<file path="src/rtl/fifo_ram_wr_arbiter_pkg.sv">
// Types and width helpers shared by the write arbiter and fifo_ram.
package fifo_ram_wr_arbiter_pkg;

  localparam int DEFAULT_FIFO_DEPTH = 8;
  localparam int DEFAULT_DATA_WIDTH = 32;

  // Guards against a zero-width pointer when the RAM has a single entry.
  function automatic int calc_ptr_width(input int depth);
    return (depth > 1) ? $clog2(depth) : 1;
  endfunction

  localparam int DEFAULT_PTR_WIDTH = calc_ptr_width(DEFAULT_FIFO_DEPTH);

  typedef struct packed {
    logic [DEFAULT_PTR_WIDTH-1:0]  addr;
    logic [DEFAULT_DATA_WIDTH-1:0] data;
  } wr_req_t;

endpackage

</file>
<file path="src/rtl/fifo_ram_wr_arbiter_rr_multi_grant.sv">
// Rotating-priority search granting up to N_PORTS requesters per cycle,
// skipping any requester whose address matches an earlier grant.
module rr_multi_grant
  import fifo_ram_wr_arbiter_pkg::*;
#(
  parameter  int N_REQ      = 4,
  parameter  int N_PORTS    = 2,
  parameter  int ADDR_WIDTH = 3,
  localparam int IDX_WIDTH  = (N_REQ > 1) ? $clog2(N_REQ) : 1
) (
  input  logic                               enable,
  input  logic [IDX_WIDTH-1:0]               start,
  input  logic [N_REQ-1:0]                   valid,
  input  logic [N_REQ-1:0][ADDR_WIDTH-1:0]   addr,
  output logic [N_REQ-1:0]                   grant,
  output logic [N_PORTS-1:0][N_REQ-1:0]      port_grant,
  output logic                               any_grant,
  output logic [IDX_WIDTH-1:0]               last_idx
);

  // Outer loop walks scan positions; the inner loop finds the requester sitting
  // at that position so every array index stays a loop constant.
  always_comb begin
    int  count;
    logic conflict;
    grant      = '0;
    port_grant = '0;
    any_grant  = 1'b0;
    last_idx   = start;
    count      = 0;
    conflict   = 1'b0;
    for (int k = 0; k < N_REQ; k++) begin
      for (int i = 0; i < N_REQ; i++) begin
        if (((i + N_REQ - int'(start)) % N_REQ) == k) begin
          conflict = 1'b0;
          for (int j = 0; j < N_REQ; j++) begin
            if (grant[j] && (addr[j] == addr[i])) conflict = 1'b1;
          end
          if (enable && valid[i] && (count < N_PORTS) && !conflict) begin
            grant[i] = 1'b1;
            for (int p = 0; p < N_PORTS; p++) begin
              if (p == count) port_grant[p][i] = 1'b1;
            end
            count     = count + 1;
            any_grant = 1'b1;
            last_idx  = IDX_WIDTH'(i);
          end
        end
      end
    end
  end

endmodule

</file>
<file path="src/rtl/fifo_ram_wr_arbiter.sv">
// Arbitrates write-back requesters onto the fifo_ram write ports with a
// rotating priority and a one-cycle registered output stage.
module fifo_ram_wr_arbiter
  import fifo_ram_wr_arbiter_pkg::*;
#(
  parameter  int N_REQ         = 4,
  parameter  int N_WRITE_PORTS = 2,
  parameter  int DATA_WIDTH    = 32,
  parameter  int FIFO_DEPTH    = 8,
  localparam int PTR_WIDTH     = calc_ptr_width(FIFO_DEPTH),
  localparam int RR_WIDTH      = (N_REQ > 1) ? $clog2(N_REQ) : 1
) (
  input  logic                                       clk,
  input  logic                                       rst,
  input  logic                                       stall,
  input  logic                                       flush,
  input  logic [N_REQ-1:0]                           req_valid,
  input  logic [N_REQ-1:0][PTR_WIDTH-1:0]            req_addr,
  input  logic [N_REQ-1:0][DATA_WIDTH-1:0]           req_data,
  output logic [N_REQ-1:0]                           req_ready,
  output logic [N_WRITE_PORTS-1:0]                   wr_en,
  output logic [N_WRITE_PORTS-1:0][PTR_WIDTH-1:0]    wr_addr,
  output logic [N_WRITE_PORTS-1:0][DATA_WIDTH-1:0]   wr_data,
  output logic [RR_WIDTH-1:0]                        rr_ptr
);

  logic                                     grant_en;
  logic [N_WRITE_PORTS-1:0][N_REQ-1:0]      port_grant;
  logic                                     any_grant;
  logic [RR_WIDTH-1:0]                      last_idx;
  logic [RR_WIDTH-1:0]                      next_rr_ptr;
  logic [N_WRITE_PORTS-1:0]                 next_en;
  logic [N_WRITE_PORTS-1:0][PTR_WIDTH-1:0]  next_addr;
  logic [N_WRITE_PORTS-1:0][DATA_WIDTH-1:0] next_data;

  assign grant_en = !rst && !stall && !flush;

  rr_multi_grant #(
    .N_REQ      (N_REQ),
    .N_PORTS    (N_WRITE_PORTS),
    .ADDR_WIDTH (PTR_WIDTH)
  ) u_rr_multi_grant (
    .enable     (grant_en),
    .start      (rr_ptr),
    .valid      (req_valid),
    .addr       (req_addr),
    .grant      (req_ready),
    .port_grant (port_grant),
    .any_grant  (any_grant),
    .last_idx   (last_idx)
  );

  // Priority moves just past the last winner; idle ports mux to zero so the
  // write bus never carries X.
  always_comb begin
    next_rr_ptr = rr_ptr;
    if (any_grant) begin
      next_rr_ptr = (int'(last_idx) == N_REQ - 1) ? '0 : last_idx + RR_WIDTH'(1);
    end
    next_en   = '0;
    next_addr = '0;
    next_data = '0;
    for (int p = 0; p < N_WRITE_PORTS; p++) begin
      next_en[p] = |port_grant[p];
      for (int i = 0; i < N_REQ; i++) begin
        if (port_grant[p][i]) begin
          next_addr[p] = next_addr[p] | req_addr[i];
          next_data[p] = next_data[p] | req_data[i];
        end
      end
    end
  end

  always_ff @(posedge clk) begin
    if (rst) begin
      wr_en   <= '0;
      wr_addr <= '0;
      wr_data <= '0;
      rr_ptr  <= '0;
    end else begin
      wr_en   <= next_en;
      wr_addr <= next_addr;
      wr_data <= next_data;
      rr_ptr  <= next_rr_ptr;
    end
  end

endmodule

</file>
<file path="config.mk">
export PLATFORM = ihp-sg13g2
export DESIGN_NAME = fifo_ram_wr_arbiter
export DESIGN_NICKNAME = d
export VERILOG_FILES = /design/src/rtl/fifo_ram_wr_arbiter_pkg.sv /design/src/rtl/fifo_ram_wr_arbiter_rr_multi_grant.sv /design/src/rtl/fifo_ram_wr_arbiter.sv
export SDC_FILE = /design/constraint.sdc
export NUM_CORES = 1
export LEC_CHECK = 0
export BUFFER_PORTS_ARGS = -buffer_cell sg13g2_buf_4
export CAP_MARGIN = 25
export CORE_MARGIN = 24
export CORE_UTILIZATION = 23
export DETAILED_ROUTE_END_ITERATION = 16
export GPL_TIMING_DRIVEN = 0
export SYNTH_ARGS = -nofsm -noshare
export SYNTH_HDL_FRONTEND = slang
export SYNTH_SLANG_ARGS = --single-unit
</file>
<file path="constraint.sdc">
create_clock -name clk -period 5.9 [get_ports clk]
set_clock_uncertainty 0.1 [all_clocks]
set_input_delay 0.885 -clock clk [delete_from_list [all_inputs] [get_ports clk]]
set_output_delay 0.885 -clock clk [all_outputs]
set_load 0.05 [all_outputs]
</file>
==> results of run 1 <==
-- power groups by stage --
stage	Clock, mW	Sequential, mW	Combinational, mW
finish	0.594	0.793	0.537
global route	0.638	0.797	0.574
CTS	0.606	0.794	0.540
detailed placement	0	0.800	0.538
global placement	0	0.798	0.527
floorplan	0	0.911	0.196
-- layout make-up --
| type | count | area [sq um] | area share |
|---|---|---|---|
| clock inverters | 6 | 32.7 | 0.00230 |
| tie cells | 74 | 537 | 0.0378 |
| flip-flops and latches | 74 | 3630 | 0.255 |
| clock buffers | 17 | 749 | 0.0527 |
| multi-input cells | 516 | 4900 | 0.345 |
| inverters | 8 | 45.4 | 0.00319 |
| repair buffers | 247 | 3320 | 0.233 |
| plain buffers | 65 | 1000 | 0.0706 |
-- final timing paths --
| kind | from | depth (start not counted) | slack, ns | endpoint |
|---|---|---|---|---|
| hold / removal | rr_ptr[1]$_SDFFE_PP0P_ | 3 | 0.36 | rr_ptr[1]$_SDFFE_PP0P_ |
| setup reg to reg | rr_ptr[1]$_SDFFE_PP0P_ | 19 | 2.46 | wr_data[34]$_SDFF_PP0_ |
| hold reg to reg | rr_ptr[1]$_SDFFE_PP0P_ | 3 | 0.36 | rr_ptr[1]$_SDFFE_PP0P_ |
| setup / recovery | rst | 14 | 2.03 | req_ready[0] |
-- sequential cells by signal (all words and copies together), names as in the netlist --
register  count
wr_data      64
wr_addr       6
wr_en         2
rr_ptr        2
-- Yosys cell counts, types with 9 or more instances --
cell and count:
sg13g2_nand2_1 133, sg13g2_xnor2_1 19, sg13g2_a21oi_1 18, sg13g2_nor2_1 16, sg13g2_o21ai_1 35, sg13g2_and2_1 9
sg13g2_buf_2 16, sg13g2_a22oi_1 74, sg13g2_nand2b_1 40, sg13g2_buf_8 14, sg13g2_nand3_1 88, sg13g2_nor3_1 9
sg13g2_buf_4 22, sg13g2_dfrbpq_1 74, sg13g2_nand4_1 12, sg13g2_a21o_1 9, sg13g2_buf_1 10
-- metrics by stage --
stage               hold WS, ns  cell area (sq um)
floorplan                 0.464              10100
global placement          0.382              13200
detailed placement        0.343              13400
CTS                       0.373              14200
global route              0.399              14200
finish                    0.362              14200
-- metal layers --
layer | global-route usage | wire [um] | vias up
Metal4 | 0.00148 | 1680 | 11
Metal5 | 0 | 131 | -
Metal2 | 0.184 | 18300 | 2880
Metal1 | - | - | 3003
Metal3 | 0.111 | 15000 | 272
-- critical path, cell delays in order --
cell            delay (ns)
sg13g2_buf_4          0.07
sg13g2_nor3_2         0.21
sg13g2_buf_8          0.13
sg13g2_buf_1          0.17
sg13g2_nand3_1        0.14
sg13g2_nand4_1        0.11
sg13g2_buf_8          0.10
sg13g2_buf_1          0.16
sg13g2_a21o_1         0.13
sg13g2_a22oi_1        0.07
sg13g2_nor2_1         0.16
sg13g2_and4_1         0.27
sg13g2_a21o_1         0.12
sg13g2_buf_4          0.13
-- layout by cell type, fill, tap and decap left out, drive strengths merged --
| master | count |
|---|---|
| a21o | 10 |
| a21oi | 22 |
| a221oi | 6 |
| a22oi | 74 |
| and2 | 9 |
| and3 | 8 |
| and4 | 3 |
| buf | 329 |
| dfrbpq | 74 |
| inv | 14 |
| nand2 | 136 |
| nand2b | 40 |
| nand3 | 88 |
| nand3b | 2 |
| nand4 | 12 |
| nor2 | 18 |
| nor2b | 5 |
| nor3 | 12 |
| nor4 | 3 |
| o21ai | 35 |
| or2 | 7 |
| or3 | 2 |
| or4 | 2 |
| tiehi | 74 |
| xnor2 | 19 |
| xor2 | 3 |
-- cell families after synthesis --
| kind of cell | after synthesis | synth area share |
|---|---|---|
| xor+xnor | 22 | 0.0333 |
| buf+inv | 73 | 0.109 |
| other cells | 1 | 0.000758 |
| flops | 74 | 0.378 |
| compound gates | 147 | 0.163 |
| simple gates | 347 | 0.315 |
==> results.rst, run 1 <==
.. list-table::
   :header-rows: 1

   * - Metric
     - Value
   * - Global-route wire length before repair
     - 50200 um
   * - Unique masters post-synth
     - 38
   * - Clock power share
     - 0.309
   * - Via density per instance
     - 6.12
   * - Post-synthesis instance area
     - 0.00958 sq mm
   * - Post-CTS Hold Buffers
     - 0
   * - Deepest clock path buffer count
     - 2
   * - Non-Filler Instances
     - 1007
   * - Antenna cell count
     - 0
   * - Dpl ws
     - 1.88 ns
   * - Reported max-cap violation count
     - 0
   * - Setup Buffers After CTS
     - 0
   * - Top cells by area in the synthesized netlist
     - sg13g2_dfrbpq_1 38%, sg13g2_nand2_1 10%, sg13g2_a22oi_1 8.4%, sg13g2_nand3_1 8.3%, sg13g2_nand2b_1 3.8%
   * - Hold crit path type
     - reg -> reg
   * - Area grow syn2layout
     - 48.3%
   * - Worst-path clk slew
     - 0.03 ns
   * - Total GRT Usage
     - 0.0721
   * - Final-report max-slew violation count
     - 0
   * - Required @ worst endpoint
     - 4.91 ns
   * - Layout Nets
     - 1151
   * - Count of synthesis-stage warnings from yosys
     - 1
   * - Final Hold Viols
     - 0
   * - Post-layout minimum cycle time
     - 3.87 ns
   * - Worst-case vdd ir drop
     - 16.7 mV
   * - Int Pwr
     - 1.41 mW
   * - Setup tns final
     - 0 ns
   * - Arrival time reported for the critical path endpoint
     - 2.88 ns
   * - Final setup vio count
     - 0
   * - Layout Utilization
     - 0.348
   * - Initial antenna violation count
     - 0
   * - Nature of the critical path startpoint
     - input port
   * - Area inside the core boundary
     - 0.0409 sq mm
   * - Avg Inst Size Synth
     - 14.4 sq um
   * - Routed wirelength normalized by instance count
     - 34.9 um
   * - Setup Crit Path Kind
     - in -> out
   * - Number of filler cells placed in the layout
     - 2716
   * - Seq/Total Area, Yosys
     - 0.378
   * - Die H
     - 252 um
   * - Violations in the final reports
     - max-fanout violations
   * - Share of power burned in registers
     - 0.412
   * - Site Rows
     - 53
   * - Fraction of power spent switching nets
     - 0.268
   * - Clock Sinks
     - 74
   * - Switching power of the nets
     - 516 uW
   * - Share of total power in combinational logic
     - 0.279
   * - Top fanout value on the critical path
     - 8
   * - Leak Pwr
     - 1770 nW
   * - Vias in the first global route
     - 6101
   * - Final cycle utilization of the critical path
     - 0.655
   * - Share of final-layout standard cells stronger than drive strength 1
     - 0.296
   * - Horiz. Die Dim
     - 252 um
   * - Max-fanout violation count
     - 1
   * - Overall power
     - 1.92 mW
   * - Die area
     - 0.0636 sq mm
   * - Quantity of gates resized following cts
     - 0
   * - Power density cells
     - 135 mW/mm^2
   * - Worst setup slack after layout
     - 2.03 ns
   * - Num CTS Buffers
     - 17
   * - Run status
     - finished with violations
   * - Number of nets with antenna violations after routing
     - 0
   * - Unrepaired setup endpoints after global routing
     - no
   * - Total of buffers placed on input and output ports
     - 210
   * - Ports placed on the boundary
     - 226
   * - H-tree depth
     - 4
   * - CTS Root Cell
     - sg13g2_buf_8
   * - Clock tree from TritonCTS
     - built
   * - Inserted tap cell count
     - 0
   * - 1st-pass router iterations
     - 4
   * - Synthesis-stage register bit count
     - 74
   * - DRC Markers
     - 0
   * - Fmax
     - 0.259 GHz
   * - Overflow left after global routing
     - 0
   * - Max-Slew Margin vs Limit
     - 0.825
   * - Overall via count from detail_route
     - 6166
   * - Cell type with the largest total area after synthesis
     - sg13g2_dfrbpq_1
   * - Gate count of the mapped netlist
     - 664
   * - Main synth FF type
     - sg13g2_dfrbpq_1
   * - Critical Path End Type
     - primary output
   * - Slew at the pin closest to its max-slew limit
     - 0.439 ns
   * - Fraction of synthesized cell area taken by the top area cell type
     - 0.378
   * - Total length of routed wires
     - 35200 um
   * - Insertion delay to the later sink of the worst-skew pair
     - 0.29 ns
   * - Routability-driven placement congestion ratio
     - 0.582
   * - Iter 0 DRT Violations
     - 465
   * - Placed wire-length estimate
     - 29700 um
   * - Effective utilization at floorplan
     - 0.234
   * - Largest net degree at the start of global routing
     - 17
   * - Inst Count DP
     - 984
Note: power is estimated with default switching activity, not from simulation.
==> inputs of run 2 (changes only) <==
--- a/config.mk
+++ b/config.mk
@@ -5,6 +5,7 @@
 export SDC_FILE = /design/constraint.sdc
 export NUM_CORES = 1
 export LEC_CHECK = 0
+export ABC_AREA = 1
 export BUFFER_PORTS_ARGS = -buffer_cell sg13g2_buf_4
 export CAP_MARGIN = 25
 export CORE_MARGIN = 24
==> constraint.sdc (replaced) <==
create_clock -name clk -period 3.6 [get_ports clk]
set_clock_uncertainty 0.1 [all_clocks]
set_input_delay 0.54 -clock clk [delete_from_list [all_inputs] [get_ports clk]]
set_output_delay 0.54 -clock clk [all_outputs]
set_load 0.05 [all_outputs]
==> run 2 against run 1 <==
Compared with the run above:
- the run ends with max-fanout violations, negative setup slack unresolved
- synthesized cell count down 6.0%
- clock power up 65%
- first-iteration DRC count up 5.6%
- critical path depth grew 20
- sequential share of layout area decreased by 2.8 points
- via count grew 2.4%
- synthesized area down 9.3%
- final cell count grew 12%
- sequential power up 60%
- critical endpoint unchanged
==> results.rst, run 2 <==
.. list-table::
   :header-rows: 1

   * - Metric
     - Value
   * - Run status
     - finished with violations (unchanged)
   * - Violations in the final reports
     - max-fanout violations, negative setup slack (was max-fanout violations)
   * - Worst-path cell with the longest stage delay
     - sg13g2_xor2_1 (was sg13g2_and4_1)
   * - Placed standard-cell area
     - 0.0127 sq mm (was 0.0134 sq mm)
   * - Overflow left after global routing
     - 0 (unchanged)
   * - Worst setup slack after layout
     - -0.712 ns (was 2.03 ns)
   * - Overall power
     - 3.11 mW (was 1.92 mW)
   * - Global-route wire length before repair
     - 50300 um (was 50200 um)
   * - Required @ worst endpoint
     - 2.96 ns (was 4.91 ns)
   * - Power density cells
     - 195 mW/mm^2 (was 135 mW/mm^2)
   * - Worst-path clk slew
     - 0.03 ns (about the same)
   * - Via density per instance
     - 5.58 (was 6.12)
   * - Synthesis-stage register bit count
     - 74 (unchanged)
   * - Top fanout value on the critical path
     - 4 (was 8)
   * - Slew at the pin closest to its max-slew limit
     - 0.458 ns (was 0.439 ns)
   * - Dpl ws
     - -1.64 ns (was 1.88 ns)
   * - Inserted tap cell count
     - 0 (unchanged)
   * - Number of filler cells placed in the layout
     - 2265 (was 2716)
   * - Deepest clock path buffer count
     - 2 (unchanged)
   * - Routability-driven placement congestion ratio
     - 0.592 (was 0.582)
   * - Most used cell along the critical path
     - sg13g2_nand2_2
   * - Count of synthesis-stage warnings from yosys
     - 1 (unchanged)
   * - Setup Crit Path Kind
     - in -> out (unchanged)
   * - Ports placed on the boundary
     - 226 (unchanged)
   * - Antenna cell count
     - 0 (unchanged)
   * - Crit path largest cell delay
     - 0.19 ns (was 0.27 ns)
   * - Effective utilization at floorplan
     - 0.237 (was 0.234)
   * - Unrepaired setup endpoints after global routing
     - yes (was no)
   * - Max reg flops
     - 64 (unchanged)
   * - Gate count of the mapped netlist
     - 624 (was 664)
   * - Final-report max-slew violation count
     - 0 (unchanged)
   * - Arrival time reported for the critical path endpoint
     - 3.67 ns (was 2.88 ns)
   * - Int Pwr
     - 2.31 mW (was 1.41 mW)
   * - Placed wire-length estimate
     - 28800 um (was 29700 um)
   * - Clock Sinks
     - 74 (unchanged)
   * - Area inside the core boundary
     - 0.0367 sq mm (was 0.0409 sq mm)
   * - CTS Root Cell
     - sg13g2_buf_8 (unchanged)
   * - Layout Nets
     - 1275 (was 1151)
   * - Fraction of synthesized cell area taken by the top area cell type
     - 0.417 (was 0.378)
   * - Overall via count from detail_route
     - 6315 (was 6166)
   * - Share of power burned in registers
     - 0.408 (was 0.412)
   * - Final Hold Viols
     - 0 (unchanged)
   * - Main synth FF type
     - sg13g2_dfrbpq_1 (unchanged)
   * - Critical Path End Type
     - primary output (unchanged)
   * - Reported max-cap violation count
     - 0 (unchanged)
   * - Final cycle utilization of the critical path
     - 1.20
   * - Registers with the most flip-flops
     - wr_data (64), wr_addr (6) (unchanged)
   * - Multi-input logic area
     - 0.00433 sq mm (was 0.00490 sq mm)
   * - Hold crit path type
     - reg -> reg (unchanged)
   * - Worst-case vdd ir drop
     - 4.93 mV (was 16.7 mV)
   * - Routed wirelength normalized by instance count
     - 32.9 um (was 34.9 um)
   * - Insertion delay to the later sink of the worst-skew pair
     - 0.29 ns (about the same)
   * - Num CTS Buffers
     - 17 (unchanged)
   * - Most repeated cell in the gate-level netlist after synthesis
     - sg13g2_inv_1 (was sg13g2_nand2_1)
   * - Die area
     - 0.0588 sq mm (was 0.0636 sq mm)
   * - Total of buffers placed on input and output ports
     - 219 (was 210)
   * - Largest net degree at the start of global routing
     - 17 (unchanged)
   * - Nature of the critical path startpoint
     - input port (unchanged)
   * - Cell type with the largest total area after synthesis
     - sg13g2_dfrbpq_1 (unchanged)
   * - Most common library cell in the layout ignoring fill and taps
     - sg13g2_buf_4 (unchanged)
   * - Switching power of the nets
     - 801 uW (was 516 uW)
   * - Register Area
     - 0.00363 sq mm (unchanged)
   * - Fraction of power spent switching nets
     - 0.257 (was 0.268)
   * - Vias in the first global route
     - 6074 (was 6101)
   * - H-tree depth
     - 4 (unchanged)
   * - Site Rows
     - 50 (was 53)
   * - Fmax
     - 0.232 GHz
   * - Share of final-layout standard cells stronger than drive strength 1
     - 0.355 (was 0.296)
   * - Post-layout minimum cycle time
     - 4.31 ns
   * - Total GRT Usage
     - 0.0810 (was 0.0721)
   * - Most frequent cells after synthesis
     - 95 x sg13g2_inv_1, 74 x sg13g2_dfrbpq_1, 70 x sg13g2_nor2_1 (was 133 x sg13g2_nand2_1, 88 x sg13g2_nand3_1, 74 x sg13g2_a22oi_1, 74 x sg13g2_dfrbpq_1, 40 x sg13g2_nand2b_1)
   * - Initial antenna violation count
     - 0 (unchanged)
   * - Die H
     - 242 um (was 252 um)
   * - Final setup vio count
     - 77 (was 0)
   * - Avg Inst Size Synth
     - 13.9 sq um (was 14.4 sq um)
   * - 1st-pass router iterations
     - 5 (was 4)
   * - Iter 0 DRT Violations
     - 491 (was 465)
   * - Share of total power in combinational logic
     - 0.276 (was 0.279)
   * - Clock tree from TritonCTS
     - built (unchanged)
   * - Max-fanout violation count
     - 1 (unchanged)
   * - Area grow syn2layout
     - 84.0% (was 48.3%)
   * - Post-synthesis instance area
     - 0.00869 sq mm (was 0.00958 sq mm)
   * - Unique masters post-synth
     - 30 (was 38)
   * - Most frequent cells in the layout
     - 218 x sg13g2_buf_4, 151 x sg13g2_buf_1, 92 x sg13g2_inv_1 (was 232 x sg13g2_buf_4, 133 x sg13g2_nand2_1, 88 x sg13g2_nand3_1)
   * - Top cells by area in the synthesized netlist
     - sg13g2_dfrbpq_1 42%, sg13g2_a221oi_1 9.7%, sg13g2_o21ai_1 7.0%, sg13g2_inv_1 5.9%, sg13g2_nor2_1 5.8% (was sg13g2_dfrbpq_1 38%, sg13g2_nand2_1 10%, sg13g2_a22oi_1 8.4%, sg13g2_nand3_1 8.3%, sg13g2_nand2b_1 3.8%)
   * - Total length of routed wires
     - 37200 um (was 35200 um)
   * - Seq/Total Area, Yosys
     - 0.417 (was 0.378)
   * - Clock power share
     - 0.316 (was 0.309)
   * - Max-Slew Margin vs Limit
     - 0.817 (was 0.825)
   * - Post-layout instance area
     - 0.0160 sq mm (was 0.0142 sq mm)
   * - Number of nets with antenna violations after routing
     - 0 (unchanged)
   * - Horiz. Die Dim
     - 242 um (was 252 um)
   * - Register ranked first by flip-flop count
     - wr_data (unchanged)
   * - DRC Markers
     - 0 (unchanged)
   * - Leak Pwr
     - 1440 nW (was 1770 nW)
==> run 2: cell count changes after synthesis, sizes merged, moves of 26 or more <==
cell	before	now
a221oi	6	58
a22oi	74	18
buf	65	35
inv	8	98
nand2	136	75
nand2b	40	14
nand3	88	38
nor2	18	73
o21ai	35	67
==> run 2: metrics by stage <==
stage	hold slack, ns	util	TNS (ns)	std cells
global placement	0.290	0.341	-58.96	916
detailed placement	0.292	0.347	-97.88	946
finish	0.317	0.435	-41.75	1131
floorplan	0.395	-	-3.81	697
global route	0.289	0.435	-59.77	1131
CTS	0.280	0.405	-14.87	1092
==> run 2: power by group through the flow <==
stage	sequential [mW]	clock, mW	combinational (mW)
after floorplan	1.43	0	0.224
after global placement	1.28	0	0.681
after detailed placement	1.28	0	0.701
after CTS	1.27	1.00	0.765
after global routing	1.27	1.03	0.918
final	1.27	0.982	0.860
==> run 2: layer usage <==
layer | vias to the layer above | wire [um] | global-route usage
Metal1 | 3126 | - | -
Metal5 | - | 0 | 0
Metal4 | 0 | 1930 | 0.00268
Metal2 | 2902 | 18700 | 0.195
Metal3 | 287 | 16600 | 0.133
==> run 2: worst max-delay path, delay by kind of cell <==
family / cells / cell delay [ns]
compound gates: 2 / 0.24
simple gates: 26 / 2.23
buf+inv: 5 / 0.47
xor+xnor: 1 / 0.19
==> run 2: worst paths after layout <==
path,start,end,slack [ns],cells after the start
setup / recovery,flush,req_ready[0],-0.71,34
hold / removal,rr_ptr[0]$_SDFFE_PP0P_,rr_ptr[0]$_SDFFE_PP0P_,0.32,2
setup reg to reg,rr_ptr[1]$_SDFFE_PP0P_,rr_ptr[1]$_SDFFE_PP0P_,-0.50,47
hold reg to reg,rr_ptr[0]$_SDFFE_PP0P_,rr_ptr[0]$_SDFFE_PP0P_,0.32,2
==> run 2: cells by family (layout without fill, tap and decap cells) <==
| group | after synthesis | in the layout | synth area share |
|---|---|---|---|
| DFF | 74 | 74 | 0.417 |
| AOI/OAI and AO/OA | 158 | 158 | 0.208 |
| buffers and inverters | 133 | 567 | 0.104 |
| xor gates and xnor gates | 23 | 23 | 0.0384 |
| other | 1 | 74 | 0.000835 |
| and+or+nand+nor | 235 | 235 | 0.231 |
==> run 2: cell type report <==
class,count,area share
inverter,98,0.0363
clock inverter,6,0.00204
multi-input combinational,416,0.271
tie,74,0.0336
clock buffer,17,0.0468
buffer,32,0.0318
timing repair buffer,414,0.352
sequential,74,0.227
==> run 2: timing repair <==
item | CTS | global route
pin swaps | 40 | 52
setup buffers | 127 | 63
resized for setup | 84 | 109
setup endpoints to repair | 77 | 78
hold buffers | 0 | 0
